**config.mk**
```make
export PLATFORM = asap7
export DESIGN_NAME = ps2_ascii_decoder
export DESIGN_NICKNAME = d
export VERILOG_FILES = /design/src/rtl/disp_kbd_pkg.sv /design/src/rtl/ps2_rx.sv /design/src/rtl/ps2_ascii_decoder.sv
export SDC_FILE = /design/constraint.sdc
export NUM_CORES = 1
export LEC_CHECK = 0
export ABC_CLOCK_PERIOD_IN_PS = 1900
export BUFFER_PORTS_ARGS = -buffer_cell BUFx2_ASAP7_75t_R
export CAP_MARGIN = 0
export CELL_PAD_IN_SITES_DETAIL_PLACEMENT = 0
export CELL_PAD_IN_SITES_GLOBAL_PLACEMENT = 1
export CORE_UTILIZATION = 48
export CORNER = WC
export CTS_BUF_LIST = BUFx16f_ASAP7_75t_R
export DETAILED_ROUTE_END_ITERATION = 8
export HOLD_SLACK_MARGIN = 10.0
export PLACE_DENSITY = 0.78
export SYNTH_ARGS = -nofsm -noshare
export SYNTH_HDL_FRONTEND = slang
export SYNTH_SLANG_ARGS = --single-unit
```
**constraint.sdc**
```tcl
# times in ps, capacitances in fF
create_clock -name clk_pix -period 1900 [get_ports clk_pix]
set_input_delay 95 -clock clk_pix [delete_from_list [all_inputs] [get_ports clk_pix]]
set_output_delay 95 -clock clk_pix [all_outputs]
set_load 0.5 [all_outputs]
```
**src/rtl/disp_kbd_pkg.sv**
```systemverilog
// Shared constants for the PS/2 keyboard front end: set-2 scan codes, the
// control codes the display buffer understands, and the receiver state type.
package disp_kbd_pkg;

    localparam logic [7:0] SC_EXT    = 8'hE0;
    localparam logic [7:0] SC_BRK    = 8'hF0;
    localparam logic [7:0] SC_LSHIFT = 8'h12;
    localparam logic [7:0] SC_RSHIFT = 8'h59;
    localparam logic [7:0] SC_CAPS   = 8'h58;
    localparam logic [7:0] SC_ENTER  = 8'h5A;
    localparam logic [7:0] SC_BS     = 8'h66;
    localparam logic [7:0] SC_ESC    = 8'h76;
    localparam logic [7:0] SC_SPACE  = 8'h29;
    localparam logic [7:0] SC_UP     = 8'h75;
    localparam logic [7:0] SC_DOWN   = 8'h72;
    localparam logic [7:0] SC_LEFT   = 8'h6B;
    localparam logic [7:0] SC_RIGHT  = 8'h74;

    localparam logic [7:0] ASC_LEFT   = 8'h11;
    localparam logic [7:0] ASC_RIGHT  = 8'h14;
    localparam logic [7:0] ASC_UP     = 8'h12;
    localparam logic [7:0] ASC_DOWN   = 8'h13;
    localparam logic [7:0] ASC_ENTER  = 8'h0D;
    localparam logic [7:0] ASC_BS     = 8'h7F;
    localparam logic [7:0] ASC_CLR    = 8'h02;
    localparam logic [7:0] ASC_CURSOR = 8'h7F;

    typedef enum logic [1:0] {
        RX_IDLE,
        RX_DATA,
        RX_PARITY,
        RX_STOP
    } rx_state_t;

endpackage

```
**src/rtl/ps2_rx.sv**
```systemverilog
// PS/2 frame receiver: synchronisers, clock-line glitch filter, frame FSM and
// mid-frame timeout. Define PS2_PARITY_CHECK_EN to reject bytes with bad odd parity.
module ps2_rx
    import disp_kbd_pkg::*;
#(
    parameter int FILTER_LEN     = 8,
    parameter int TIMEOUT_CYCLES = 25000
) (
    input  logic       clk_pix,
    input  logic       rst_n,
    input  logic       ps2_clk,
    input  logic       ps2_data,
    output logic [7:0] o_byte,
    output logic       o_byte_vld,
    output logic       o_err
);

    localparam int FW = $clog2(FILTER_LEN + 1);
    localparam int TW = $clog2(TIMEOUT_CYCLES + 1);

    logic [1:0]    r_clk_sync;
    logic [1:0]    r_dat_sync;
    logic          r_clk_filt;
    logic [FW-1:0] r_filt_cnt;
    rx_state_t     r_state;
    logic [2:0]    r_bit_idx;
    logic [7:0]    r_shift;
    logic [TW-1:0] r_to_cnt;
`ifdef PS2_PARITY_CHECK_EN
    logic          r_parity;
`endif

    logic w_accept;
    logic w_fall;
    logic w_dat;
    logic w_timeout;
    logic w_par_ok;

    assign w_dat     = r_dat_sync[1];
    assign w_accept  = (r_clk_sync[1] != r_clk_filt) && (r_filt_cnt == FW'(FILTER_LEN - 1));
    assign w_fall    = w_accept && r_clk_filt;
    assign w_timeout = (r_state != RX_IDLE) && !w_fall && (r_to_cnt == TW'(TIMEOUT_CYCLES - 1));

`ifdef PS2_PARITY_CHECK_EN
    assign w_par_ok = ^{r_shift, r_parity};
`else
    assign w_par_ok = 1'b1;
`endif

    // Lines idle high, so the synchronisers and filter come out of reset high.
    always_ff @(posedge clk_pix or negedge rst_n) begin
        if (!rst_n) begin
            r_clk_sync <= 2'b11;
            r_dat_sync <= 2'b11;
            r_clk_filt <= 1'b1;
            r_filt_cnt <= '0;
        end else begin
            r_clk_sync <= {r_clk_sync[0], ps2_clk};
            r_dat_sync <= {r_dat_sync[0], ps2_data};
            if (r_clk_sync[1] == r_clk_filt) begin
                r_filt_cnt <= '0;
            end else if (w_accept) begin
                r_clk_filt <= r_clk_sync[1];
                r_filt_cnt <= '0;
            end else begin
                r_filt_cnt <= r_filt_cnt + 1'b1;
            end
        end
    end

    always_ff @(posedge clk_pix or negedge rst_n) begin
        if (!rst_n) begin
            r_state    <= RX_IDLE;
            r_bit_idx  <= '0;
            r_shift    <= '0;
            r_to_cnt   <= '0;
            o_byte     <= '0;
            o_byte_vld <= 1'b0;
            o_err      <= 1'b0;
`ifdef PS2_PARITY_CHECK_EN
            r_parity   <= 1'b0;
`endif
        end else begin
            o_byte_vld <= 1'b0;
            o_err      <= 1'b0;
            if (w_fall || r_state == RX_IDLE)
                r_to_cnt <= '0;
            else
                r_to_cnt <= r_to_cnt + 1'b1;

            if (w_timeout) begin
                r_state <= RX_IDLE;
                o_err   <= 1'b1;
            end else if (w_fall) begin
                case (r_state)
                    RX_IDLE: begin
                        if (!w_dat) begin
                            r_state   <= RX_DATA;
                            r_bit_idx <= '0;
                        end
                    end
                    RX_DATA: begin
                        r_shift   <= {w_dat, r_shift[7:1]};
                        r_bit_idx <= r_bit_idx + 1'b1;
                        if (r_bit_idx == 3'd7)
                            r_state <= RX_PARITY;
                    end
                    RX_PARITY: begin
`ifdef PS2_PARITY_CHECK_EN
                        r_parity <= w_dat;
`endif
                        r_state <= RX_STOP;
                    end
                    RX_STOP: begin
                        r_state <= RX_IDLE;
                        if (w_dat && w_par_ok) begin
                            o_byte     <= r_shift;
                            o_byte_vld <= 1'b1;
                        end else begin
                            o_err <= 1'b1;
                        end
                    end
                    default: r_state <= RX_IDLE;
                endcase
            end
        end
    end

endmodule

```
**src/rtl/ps2_ascii_decoder.sv**
```systemverilog
// PS/2 keyboard to ASCII/control-code front end for the character display buffer.
// Build option: PS2_PARITY_CHECK_EN enables odd-parity checking in the receiver.
module ps2_ascii_decoder
    import disp_kbd_pkg::*;
#(
    parameter int FILTER_LEN     = 8,
    parameter int TIMEOUT_CYCLES = 25000,
    parameter int PULSE_LEN      = 4
) (
    input  logic       clk_pix,
    input  logic       rst_n,
    input  logic       ps2_clk,
    input  logic       ps2_data,
    output logic [7:0] ascii,
    output logic       dataReady,
    output logic       caps_led,
    output logic       frame_err
);

    localparam int CW = $clog2(2 * PULSE_LEN + 1);

    logic [7:0]    w_byte;
    logic          w_byte_vld;
    logic [7:0]    w_code;
    logic          w_prefix;
    logic          w_is_shift;
    logic          w_emit;
    logic          w_free;

    logic          r_ext;
    logic          r_brk;
    logic          r_shift;
    logic          r_caps;
    logic [CW-1:0] r_cnt;
    logic [7:0]    r_pend;
    logic          r_pend_vld;

    ps2_rx #(
        .FILTER_LEN     (FILTER_LEN),
        .TIMEOUT_CYCLES (TIMEOUT_CYCLES)
    ) u_rx (
        .clk_pix    (clk_pix),
        .rst_n      (rst_n),
        .ps2_clk    (ps2_clk),
        .ps2_data   (ps2_data),
        .o_byte     (w_byte),
        .o_byte_vld (w_byte_vld),
        .o_err      (frame_err)
    );

    assign caps_led   = r_caps;
    assign w_prefix   = (w_byte == SC_EXT) || (w_byte == SC_BRK);
    assign w_is_shift = (w_byte == SC_LSHIFT) || (w_byte == SC_RSHIFT);
    assign w_emit     = w_byte_vld && !w_prefix && !r_brk && (w_code != 8'h00);
    assign w_free     = (r_cnt == '0);

    // A zero code means "unmapped"; letters are produced lowercase and folded afterwards.
    always_comb begin
        w_code = 8'h00;
        if (r_ext) begin
            case (w_byte)
                SC_UP:    w_code = ASC_UP;
                SC_DOWN:  w_code = ASC_DOWN;
                SC_LEFT:  w_code = ASC_LEFT;
                SC_RIGHT: w_code = ASC_RIGHT;
                default:  w_code = 8'h00;
            endcase
        end else begin
            case (w_byte)
                8'h1C: w_code = "a";  8'h32: w_code = "b";  8'h21: w_code = "c";
                8'h23: w_code = "d";  8'h24: w_code = "e";  8'h2B: w_code = "f";
                8'h34: w_code = "g";  8'h33: w_code = "h";  8'h43: w_code = "i";
                8'h3B: w_code = "j";  8'h42: w_code = "k";  8'h4B: w_code = "l";
                8'h3A: w_code = "m";  8'h31: w_code = "n";  8'h44: w_code = "o";
                8'h4D: w_code = "p";  8'h15: w_code = "q";  8'h2D: w_code = "r";
                8'h1B: w_code = "s";  8'h2C: w_code = "t";  8'h3C: w_code = "u";
                8'h2A: w_code = "v";  8'h1D: w_code = "w";  8'h22: w_code = "x";
                8'h35: w_code = "y";  8'h1A: w_code = "z";
                8'h45: w_code = "0";  8'h16: w_code = "1";  8'h1E: w_code = "2";
                8'h26: w_code = "3";  8'h25: w_code = "4";  8'h2E: w_code = "5";
                8'h36: w_code = "6";  8'h3D: w_code = "7";  8'h3E: w_code = "8";
                8'h46: w_code = "9";
                SC_SPACE: w_code = 8'h20;
                SC_ENTER: w_code = ASC_ENTER;
                SC_BS:    w_code = ASC_BS;
                SC_ESC:   w_code = ASC_CLR;
                default:  w_code = 8'h00;
            endcase
            if (w_code >= "a" && w_code <= "z" && (r_shift ^ r_caps))
                w_code = w_code - 8'h20;
        end
    end

    always_ff @(posedge clk_pix or negedge rst_n) begin
        if (!rst_n) begin
            r_ext   <= 1'b0;
            r_brk   <= 1'b0;
            r_shift <= 1'b0;
            r_caps  <= 1'b0;
        end else if (w_byte_vld) begin
            if (w_byte == SC_EXT) begin
                r_ext <= 1'b1;
            end else if (w_byte == SC_BRK) begin
                r_brk <= 1'b1;
            end else begin
                r_ext <= 1'b0;
                r_brk <= 1'b0;
                if (r_brk) begin
                    if (w_is_shift)
                        r_shift <= 1'b0;
                end else begin
                    if (w_is_shift)
                        r_shift <= 1'b1;
                    if (w_byte == SC_CAPS)
                        r_caps <= ~r_caps;
                end
            end
        end
    end

    // r_cnt spans the pulse plus its gap; ascii only reloads once it has run down.
    always_ff @(posedge clk_pix or negedge rst_n) begin
        if (!rst_n) begin
            ascii      <= 8'h00;
            dataReady  <= 1'b0;
            r_cnt      <= '0;
            r_pend     <= 8'h00;
            r_pend_vld <= 1'b0;
        end else begin
            dataReady <= (r_cnt > CW'(PULSE_LEN));
            if (w_free && (r_pend_vld || w_emit)) begin
                ascii      <= r_pend_vld ? r_pend : w_code;
                r_cnt      <= CW'(2 * PULSE_LEN);
                r_pend     <= w_code;
                r_pend_vld <= r_pend_vld && w_emit;
            end else begin
                if (!w_free)
                    r_cnt <= r_cnt - 1'b1;
                if (w_emit && !r_pend_vld) begin
                    r_pend     <= w_code;
                    r_pend_vld <= 1'b1;
                end
            end
        end
    end

endmodule

```
==> impl_metrics.json, run 1 <==
{
  "max_cap_violations": 0,
  "start_util_pct": 49.57,
  "tritoncts": "done",
  "fmax_ghz": 1.254,
  "grt_pass1_wl_mm": 1.939,
  "core_area_um2": 131.0,
  "numCtsBuffers": 9,
  "rsz0062_at_grt": "no",
  "die-area_um2": 185.8,
  "rows": 42,
  "seq_power_share_pct": 32.3,
  "wire_per_inst_um": 1.826,
  "yosys.area.top_type": "DFFASRHQNx1",
  "fin_area_um2": 72.75,
  "crit_chain": "BUFx2 -> INVx1 -> OR3x1 -> OA33x2 -> AO32x1 -> AO221x1 -> OR5x1 -> AO21x2 -> NAND2x2 -> OA21x2",
  "synthCells": 473,
  "synth_top_area_share_pct": 41.44,
  "synth_area_leaders": "DFFASRHQNx1 (41%), AND3x1 (5.9%), OA21x2 (5.2%), AO21x1 (4.4%), AND2x2 (3.9%)",
  "grt_overflow_total": 0,
  "cts_setup_buffers": 0,
  "h-tree-depth": 3,
  "finClkSkew_ps": 4.887,
  "grt_start_max_net_pins": 45,
  "grtUsageTotal_pct": 8.117,
  "drtPass1Iterations": 4,
  "placed_cell_area_um2": 69.39,
  "power.switching_uw": 18.69,
  "place.gp.congestion": 0.5447,
  "critPathArrivalTime_ps": 830,
  "max-clock-path-buffers": 2,
  "wl_m4_um": 91,
  "cpPeakStageDelay_ps": 102,
  "worst_setup_path_end_kind": "register",
  "hpwlAfterDp_um": 820.3,
  "status": "completed",
  "area_growth_pct": 12.01,
  "clkTransAtPathRegs_ps": 15,
  "dieHeight_um": 13.63,
  "hold_buffers": 0,
  "max-vdd-ir-drop_mv": 0.5707,
  "drc_errors": 0,
  "num-fill-cells": 694,
  "setup_viol": 0,
  "hp-class": "in -> reg",
  "max_slew_margin_pct": 32.26,
  "ys_ff_latch": 71,
  "grt_pass1_vias": 4112,
  "wl_m3_um": 610,
  "portBuffers": 13,
  "min_period_ps": 797.7,
  "via_per_inst": 7.155,
  "n_antenna_cell": 0,
  "synthFlopType": "DFFASRHQNx1",
  "clkPwrFrac_pct": 60.6,
  "cts_resized": 0,
  "cts_root_buf": "BUFx16f",
  "wl_m2_um": 431,
  "swShare_pct": 27.19,
  "p_per_area_nw_per_um2": 944.7,
  "ant_nets": 0,
  "num_vias": 4536,
  "clkLatencyLatePin_ps": 66,
  "synth_warnings": 1,
  "hold_viol_final": 0,
  "die_w_um": 13.63,
  "synth.distinct_cells": 43,
  "critPathSlowestCell": "INVx1",
  "dr.first_iter.drc_count": 101,
  "cts.sinks": 71,
  "crit_type": "reg -> reg",
  "worstPathRequired_ps": 1933,
  "finalWirelength_mm": 1.158,
  "holdPathStages": 1,
  "setup.worst_path.start_class": "register",
  "ios": 15,
  "fin_tns_setup_ps": 0,
  "seq_area_frac_synth_pct": 41.44,
  "final_nets": 549,
  "synthArstFlopShare_pct": 100.0,
  "report.final.slew_viol_count": 0,
  "p_comb_share_pct": 7.1,
  "avgSynthCellArea_um2": 0.1373,
  "period_share_pct": 41.99,
  "layout_common_cells": "DFFASRHQNx1 (71), TIEHIx1 (71), AND3x1 (44)",
  "leakagePower_nw": 877.5,
  "synth_area_um2": 64.95,
  "power.internal_uw": 49.17,
  "max_slew.worst_pin.slew_ps": 216.8,
  "crit_fanout": 31,
  "finalPower_uw": 68.73,
  "drive_above_1_share_pct": 26.18,
  "reg2reg_depth": 10
}
## critical path, delay by kind of cell, from the launching register on
| kind | cells | cell delay, ps |
|---|---|---|
| AO/OA/AOI/OAI | 5 | 285 |
| buffers and inverters | 2 | 204 |
| flip-flops | 1 | 77 |
| AND/OR/NAND/NOR | 3 | 193 |
## power groups by stage
stage	registers (mW)	logic, mW	clock network (mW)
floorplan	0.0225	0.00398	0
global placement	0.0225	0.00478	0
detailed placement	0.0226	0.00487	0
CTS	0.0222	0.00486	0.0419
global route	0.0223	0.00514	0.0433
finish	0.0222	0.00487	0.0416
## state kept, by name, summed over array words and instances (netlist names), 2 cells and up
signal / count
u_rx.o_byte: 8
u_rx.r_bit_idx: 3
u_rx.r_filt_cnt: 4
u_rx.r_clk_sync: 2
u_rx.r_to_cnt: 15
u_rx.r_shift: 8
r_pend: 7
u_rx.r_state: 2
r_cnt: 4
u_rx.r_dat_sync: 2
ascii: 7
## cells by family (layout without fill, tap and decap cells)
group	Yosys count	after routing	synth area share, %
compound gates	124	124	21.14
xor+xnor	11	11	2.716
fa+ha+maj	1	1	0.2020
buf+inv	73	80	6.914
flops	71	71	41.44
other cells	2	72	0.1347
simple gates	191	191	27.45
## cell usage after synthesis (2+ instances only)
cell / instances
AND2x2: 29
OR4x1: 11
INVx1: 43
NOR2x1: 13
OA21x2: 33
OAI21x1: 12
NAND2x2: 3
BUFx3: 2
AO32x1: 6
AO221x1: 6
OR2x2: 16
NOR3x1: 2
OA211x2: 4
AOI21x1: 17
OR5x1: 8
XNOR2x2: 5
AND5x1: 4
AO21x1: 33
AOI221x1: 2
OR3x1: 19
DFFASRHQNx1: 71
AO21x2: 3
AND3x1: 44
BUFx6f: 3
NAND2x1: 29
BUFx2: 23
XOR2x2: 6
AND4x1: 11
## path summary, 6_finish.rpt
kind | start | slack [ps] | to
max in group asynchronous | rst_n | 1643 | r_pend[5]
hold / removal | ps2_clk | 32 | u_rx.r_clk_sync[0]
min in group asynchronous | rst_n | 66 | u_rx.r_to_cnt[9]
setup / recovery | u_rx.o_byte[3] | 1102 | ascii[3]
hold reg to reg | u_rx.r_dat_sync[0] | 69 | u_rx.r_dat_sync[1]
setup reg to reg | u_rx.o_byte[3] | 1102 | ascii[3]
## stage by stage
| stage | utilization, % | cells | hold WS, ps | setup slack [ps] |
|---|---|---|---|---|
| 2_1_floorplan | - | 543 | 52.16 | 1259 |
| 3_3_place_gp | 52.95 | 618 | 69.15 | 1118 |
| 3_5_place_dp | 52.95 | 618 | 69.96 | 1108 |
| 4_1_cts | 55.52 | 634 | 30.70 | 1105 |
| 5_1_grt | 55.52 | 634 | 29.04 | 1066 |
| 6_report | 55.52 | 634 | 31.63 | 1102 |
## routing by layer
layer	GRT usage, %	part of all wire [%]
M5	2.148	2.2
M7	0	0
M6	0	0
M2	18.19	37
M3	16.93	53
M4	2.274	7.9
## area by class of cell
class | instances | area [um2] | area share, %
Clock buffer | 9 | 2.887 | 3.968
Clock inverter | 7 | 0.4811 | 0.6613
Inverter | 44 | 1.939 | 2.665
Multi-Input combinational cell | 327 | 33.46 | 45.99
Sequential cell | 71 | 26.91 | 36.99
Tap cell | 84 | 2.449 | 3.367
Tie cell | 72 | 3.149 | 4.329
Timing Repair Buffer | 20 | 1.473 | 2.024
(Power assumes the default switching activity.)
==> run 2, diff against run 1 <==
--- a/config.mk
+++ b/config.mk
@@ -5,12 +5,12 @@
 export SDC_FILE = /design/constraint.sdc
 export NUM_CORES = 1
 export LEC_CHECK = 0
-export ABC_CLOCK_PERIOD_IN_PS = 1900
+export ABC_CLOCK_PERIOD_IN_PS = 690
 export BUFFER_PORTS_ARGS = -buffer_cell BUFx2_ASAP7_75t_R
 export CAP_MARGIN = 0
 export CELL_PAD_IN_SITES_DETAIL_PLACEMENT = 0
 export CELL_PAD_IN_SITES_GLOBAL_PLACEMENT = 1
-export CORE_UTILIZATION = 48
+export CORE_UTILIZATION = 46
 export CORNER = WC
 export CTS_BUF_LIST = BUFx16f_ASAP7_75t_R
 export DETAILED_ROUTE_END_ITERATION = 8
==> constraint.sdc (replaced) <==
# times in ps, capacitances in fF
create_clock -name clk_pix -period 690 [get_ports clk_pix]
set_input_delay 34.5 -clock clk_pix [delete_from_list [all_inputs] [get_ports clk_pix]]
set_output_delay 34.5 -clock clk_pix [all_outputs]
set_load 0.5 [all_outputs]
==> impl_metrics.json, run 2 (synthesis results as in run 1) <==
{
  "cts_root_buf": "BUFx16f",
  "hold_viol_final": 0,
  "max-vdd-ir-drop_mv": 1.606,
  "grt_start_max_net_pins": 42,
  "tritoncts": "done",
  "core_area_um2": 137.3,
  "die-area_um2": 192.7,
  "cpPeakStageDelay_ps": 118,
  "max_cap_violations": 0,
  "drtPass1Iterations": 4,
  "dr.first_iter.drc_count": 116,
  "max_slew.worst_pin.slew_ps": 209.4,
  "max_slew_margin_pct": 34.56,
  "setup.worst_path.start_class": "register",
  "layout_common_cells": "DFFASRHQNx1 (71), TIEHIx1 (71), AND3x1 (44)",
  "max-clock-path-buffers": 2,
  "start_util_pct": 47.31,
  "wire_per_inst_um": 1.825,
  "critPathSlowestCell": "DFFASRHQNx1",
  "post-place-ws_ps": 7.140,
  "report.final.slew_viol_count": 0,
  "place.gp.congestion": 0.5692,
  "crit_type": "reg -> reg",
  "num_vias": 4595,
  "finalWirelength_mm": 1.210,
  "ant_nets": 0,
  "reg2reg_to": "r_pend[2]",
  "cts.sinks": 71,
  "grt_pass1_wl_mm": 1.999,
  "grtUsageTotal_pct": 7.934,
  "worstSetupPathDepth": 11,
  "largest_reg_flops": 15,
  "fin_tns_setup_ps": 0,
  "drive_above_1_share_pct": 29.64,
  "grt_overflow_total": 0,
  "regMostFlops": "u_rx.r_to_cnt",
  "cpLargestDelayFamily": "compound AO/OA/AOI/OAI gates",
  "ios": 15,
  "reg_top3": "u_rx.r_to_cnt: 15 flops, u_rx.o_byte: 8 flops, u_rx.r_shift: 8 flops",
  "hp-class": "in -> async",
  "final.setup.worst_slack_ps": 11.33,
  "die_w_um": 13.88,
  "hold_slack_ps": 12.06,
  "r2r-start": "u_rx.o_byte[1]",
  "crit_buf_inv": 2,
  "status": "completed",
  "rsz0062_at_grt": "no",
  "crit_path_frequent_cell": "AO221x1",
  "grt_pass1_vias": 4232,
  "p_per_area_nw_per_um2": 2498,
  "drc_errors": 0,
  "dieHeight_um": 13.88,
  "clkTransAtPathRegs_ps": 15,
  "rows": 43,
  "final_nets": 576,
  "period_share_pct": 98.36,
  "ff2ff_setup_slack_ps": 11,
  "worstPathRequired_ps": 720,
  "leakagePower_nw": 949.3,
  "portBuffers": 13,
  "n_antenna_cell": 0,
  "area_growth_pct": 15.96,
  "via_per_inst": 6.931,
  "finClkSkew_ps": 5.092,
  "hpwlAfterDp_um": 895.4,
  "fmax_ghz": 1.473,
  "crit_fanout": 10,
  "h-tree-depth": 3,
  "min_period_ps": 678.7,
  "numCtsBuffers": 9,
  "crit_chain": "BUFx2 -> XOR2x2 -> AO21x1 -> AO221x1 -> AO32x1 -> AO221x1 -> OR5x1 -> AO21x2 -> BUFx3 -> AND3x1 -> AOI21x1",
  "clkLatencyLatePin_ps": 66,
  "setup_viol": 0,
  "reg2reg_depth": 11,
  "worst_setup_path_end_kind": "register",
  "critPathArrivalTime_ps": 708
}
-- run 2: cell count changes in the layout (fill, tap and decap cells not counted), sizes merged --
cell / before / now
BUF: 29 / 56
-- run 2: timing repair --
item / in CTS / in global routing
endpoints found under the hold margin: 27 / 0
hold buffers: 5 / 0
resized for setup: 0 / 1
setup buffers: 0 / 6
setup endpoints to repair: 0 / 13
-- run 2: routing by layer --
metal  up-vias  global-route usage, %  routed length, um  part of all wire [%]
M1        1790                      -                  -                     -
M2        2539                  17.44                451                    37
M3         237                  16.93                641                    53
M4          29                  2.175                 93                   7.7
M5           0                  2.055                 24                   2.0
M6           0                      0                  0                     0
M7           -                      0                  0                     0
-- run 2: how the worst max path moves through the flow --
| stage | from | to | slack, ps |
|---|---|---|---|
| 2_1_floorplan | u_rx.o_byte[2] | r_pend[2] | 49 |
| 3_3_place_gp | u_rx.o_byte[1] | r_pend[3] | 15 |
| 3_5_place_dp | u_rx.o_byte[1] | ascii[1] | 7 |
| 4_1_cts | u_rx.o_byte[1] | r_pend[3] | 3 |
| 5_1_grt | u_rx.o_byte[1] | r_pend[2] | 4 |
| 6_report | u_rx.o_byte[1] | r_pend[2] | 11 |
-- run 2: area by class of cell --
type                    instances  area (um2)
flip-flops and latches         71       26.91
clock inverters                 7      0.4811
fillers                       733       61.98
tie cells                      72       3.149
clock buffers                   9       2.887
repair buffers                 47       3.980
well taps                      86       2.508
multi-input cells             327       33.46
inverters                      44       1.939
-- run 2: report_power, final --
group          internal (mW)  switching [mW]  leakage [nW]
logic                0.00537         0.00669           748
clock network         0.0725          0.0419          70.4
registers             0.0578         0.00300           131
-- run 2: through the flow --
step	instances	util (%)	total power, mW	instance area, um2
after floorplan	543	-	0.07132	68.02
after global placement	636	51.73	0.07399	71.02
after detailed placement	636	51.73	0.07438	71.02
after CTS	657	54.44	0.1894	74.75
after global routing	663	54.86	0.1932	75.32
final	663	54.86	0.1881	75.32
==> run 3, diff against run 2 <==
--- a/config.mk
+++ b/config.mk
@@ -5,12 +5,13 @@
 export SDC_FILE = /design/constraint.sdc
 export NUM_CORES = 1
 export LEC_CHECK = 0
-export ABC_CLOCK_PERIOD_IN_PS = 690
+export ABC_CLOCK_PERIOD_IN_PS = 810
 export BUFFER_PORTS_ARGS = -buffer_cell BUFx2_ASAP7_75t_R
 export CAP_MARGIN = 0
 export CELL_PAD_IN_SITES_DETAIL_PLACEMENT = 0
 export CELL_PAD_IN_SITES_GLOBAL_PLACEMENT = 1
-export CORE_UTILIZATION = 46
+export CORE_MARGIN = 1.2
+export CORE_UTILIZATION = 48
 export CORNER = WC
 export CTS_BUF_LIST = BUFx16f_ASAP7_75t_R
 export DETAILED_ROUTE_END_ITERATION = 8
==> constraint.sdc (replaced) <==
# times in ps, capacitances in fF
create_clock -name clk_pix -period 810 [get_ports clk_pix]
set_input_delay 40.5 -clock clk_pix [delete_from_list [all_inputs] [get_ports clk_pix]]
set_output_delay 40.5 -clock clk_pix [all_outputs]
set_load 0.5 [all_outputs]
==> impl_metrics.json, run 3 (synthesis results as in run 1) <==
{
  "largest_reg_flops": 15,
  "via_per_inst": 7.102,
  "wire_per_inst_um": 1.888,
  "reg_top3": "u_rx.r_to_cnt: 15 flops, u_rx.o_byte: 8 flops, u_rx.r_shift: 8 flops",
  "setup.worst_path.start_class": "register",
  "core_area_um2": 131.0,
  "regMostFlops": "u_rx.r_to_cnt",
  "grtUsageTotal_pct": 7.839,
  "grt_start_max_net_pins": 40,
  "cts_root_buf": "BUFx16f",
  "hpwlAfterDp_um": 870,
  "cts_resized": 0,
  "grt_overflow_total": 0,
  "crit_fanout": 15,
  "period_share_pct": 91.11,
  "place.gp.congestion": 0.5343,
  "worstPathRequired_ps": 842,
  "p_comb_share_pct": 6.8,
  "power.internal_uw": 115.9,
  "final_nets": 559,
  "power.switching_uw": 44.07,
  "max_cap_violations": 0,
  "regArea_um2": 26.91,
  "leakagePower_nw": 893.5,
  "hp-class": "in -> reg",
  "rsz0062_at_grt": "no",
  "num-fill-cells": 691,
  "grt_pass1_vias": 4164,
  "status": "completed",
  "ant_nets": 0,
  "drive_above_1_share_pct": 27.32,
  "max_slew.worst_pin.slew_ps": 216.1,
  "worst_setup_path_end_kind": "register",
  "finClkSkew_ps": 5.840,
  "n_antenna_cell": 0,
  "finalWirelength_mm": 1.216,
  "die_w_um": 14.03,
  "drc_errors": 0,
  "grt_pass1_wl_mm": 2.001,
  "numCtsBuffers": 9,
  "clkPwrFrac_pct": 60.9,
  "p_per_area_nw_per_um2": 2186,
  "ios": 15,
  "dr.first_iter.drc_count": 127,
  "hold_slack_ps": 28.03,
  "crit_type": "reg -> reg",
  "dieHeight_um": 14.03,
  "setup_viol": 0,
  "seq_power_share_pct": 32.3,
  "clkLatencyLatePin_ps": 67,
  "h-tree-depth": 3,
  "num_vias": 4574,
  "max-vdd-ir-drop_mv": 1.278,
  "report.final.slew_viol_count": 0,
  "dp_cells": 623,
  "rows": 42,
  "cts.sinks": 71,
  "layoutNonFillerInstCount": 644,
  "hold_viol_final": 0,
  "min_period_ps": 738.0,
  "portBuffers": 13,
  "tritoncts": "done",
  "fin_tns_setup_ps": 0,
  "max-clock-path-buffers": 2,
  "layout_common_cells": "DFFASRHQNx1 (71), TIEHIx1 (71), INVx1 (44), AND3x1 (44)",
  "drtPass1Iterations": 4,
  "fmax_ghz": 1.355,
  "die-area_um2": 196.9,
  "finalPower_uw": 160.8,
  "area_growth_pct": 13.27,
  "swShare_pct": 27.41,
  "clkTransAtPathRegs_ps": 15,
  "critPathArrivalTime_ps": 770,
  "max_slew_margin_pct": 32.48,
  "start_util_pct": 49.57,
  "ff2ff_setup_slack_ps": 72,
  "multi_input_area_um2": 33.46
}
run 3: cell count changes in the layout (fill, tap and decap cells not counted):
cell	before	now
BUFx6f	6	0
INVx6	0	1
BUFx4f	1	0
INVx2	5	3
INVx4	2	1
BUFx2	35	25
INVx3	1	2
INVx1	43	44
run 3: layout make-up:
cell class,count,area share (%)
clock buffers,9,3.924
tie cells,72,4.281
flip-flops and latches,71,36.58
inverters,44,2.636
repair buffers,30,3.072
multi-input cells,327,45.48
well taps,84,3.329
clock inverters,7,0.6936
run 3: path summary, 6_finish.rpt:
kind	from	to	cells after the start
worst max-delay path	u_rx.o_byte[2]	ascii[3]	10
min in group asynchronous	rst_n	u_rx.o_byte[1]	2
worst min register to register	u_rx.r_dat_sync[0]	u_rx.r_dat_sync[1]	1
worst min-delay path	ps2_data	u_rx.r_dat_sync[0]	3
worst max register to register	u_rx.o_byte[2]	ascii[3]	10
max in group asynchronous	rst_n	u_rx.r_clk_filt	3
run 3: repair_timing:
item / CTS / global route
hold buffers: 4 / 1
endpoints found under the hold margin: 2 / 3
setup buffers: 0 / 0
run 3: power by group through the flow:
stage	Combinational, mW	Clock, mW	Sequential, mW
3_3_place_gp	0.0105	0	0.0527
6_report	0.0109	0.0980	0.0520
4_1_cts	0.0108	0.0990	0.0520
5_1_grt	0.0115	0.102	0.0521
2_1_floorplan	0.00839	0	0.0525
3_5_place_dp	0.0106	0	0.0527
run 3: stage by stage:
step / area [um2] / utilization (%) / setup WS, ps
2_1_floorplan: 68.02 / - / 169.0
6_report: 73.57 / 56.14 / 71.98
3_3_place_gp: 69.81 / 53.27 / 89.62
5_1_grt: 73.57 / 56.14 / 48.85
4_1_cts: 73.50 / 56.09 / 74.33
3_5_place_dp: 69.81 / 53.27 / 82.21
run 3: worst max-delay path, cell delays in order (launching register included):
cell         delay [ps]
DFFASRHQNx1         150
BUFx2                63
NOR2x2               20
AND2x2               41
OA33x2               61
AO32x1               58
AO221x1              56
OR5x1                74
AO21x2               73
NAND2x2              57
OA21x2               46
run 3: routing by layer:
layer / up-vias / GRT usage [%] / wire length, um
M1: 1756 / - / -
M2: 2572 / 17.77 / 475
M3: 220 / 16.26 / 636
M4: 26 / 1.802 / 80
M5: 0 / 2.306 / 24
M6: 0 / 0 / 0
M7: - / 0 / 0
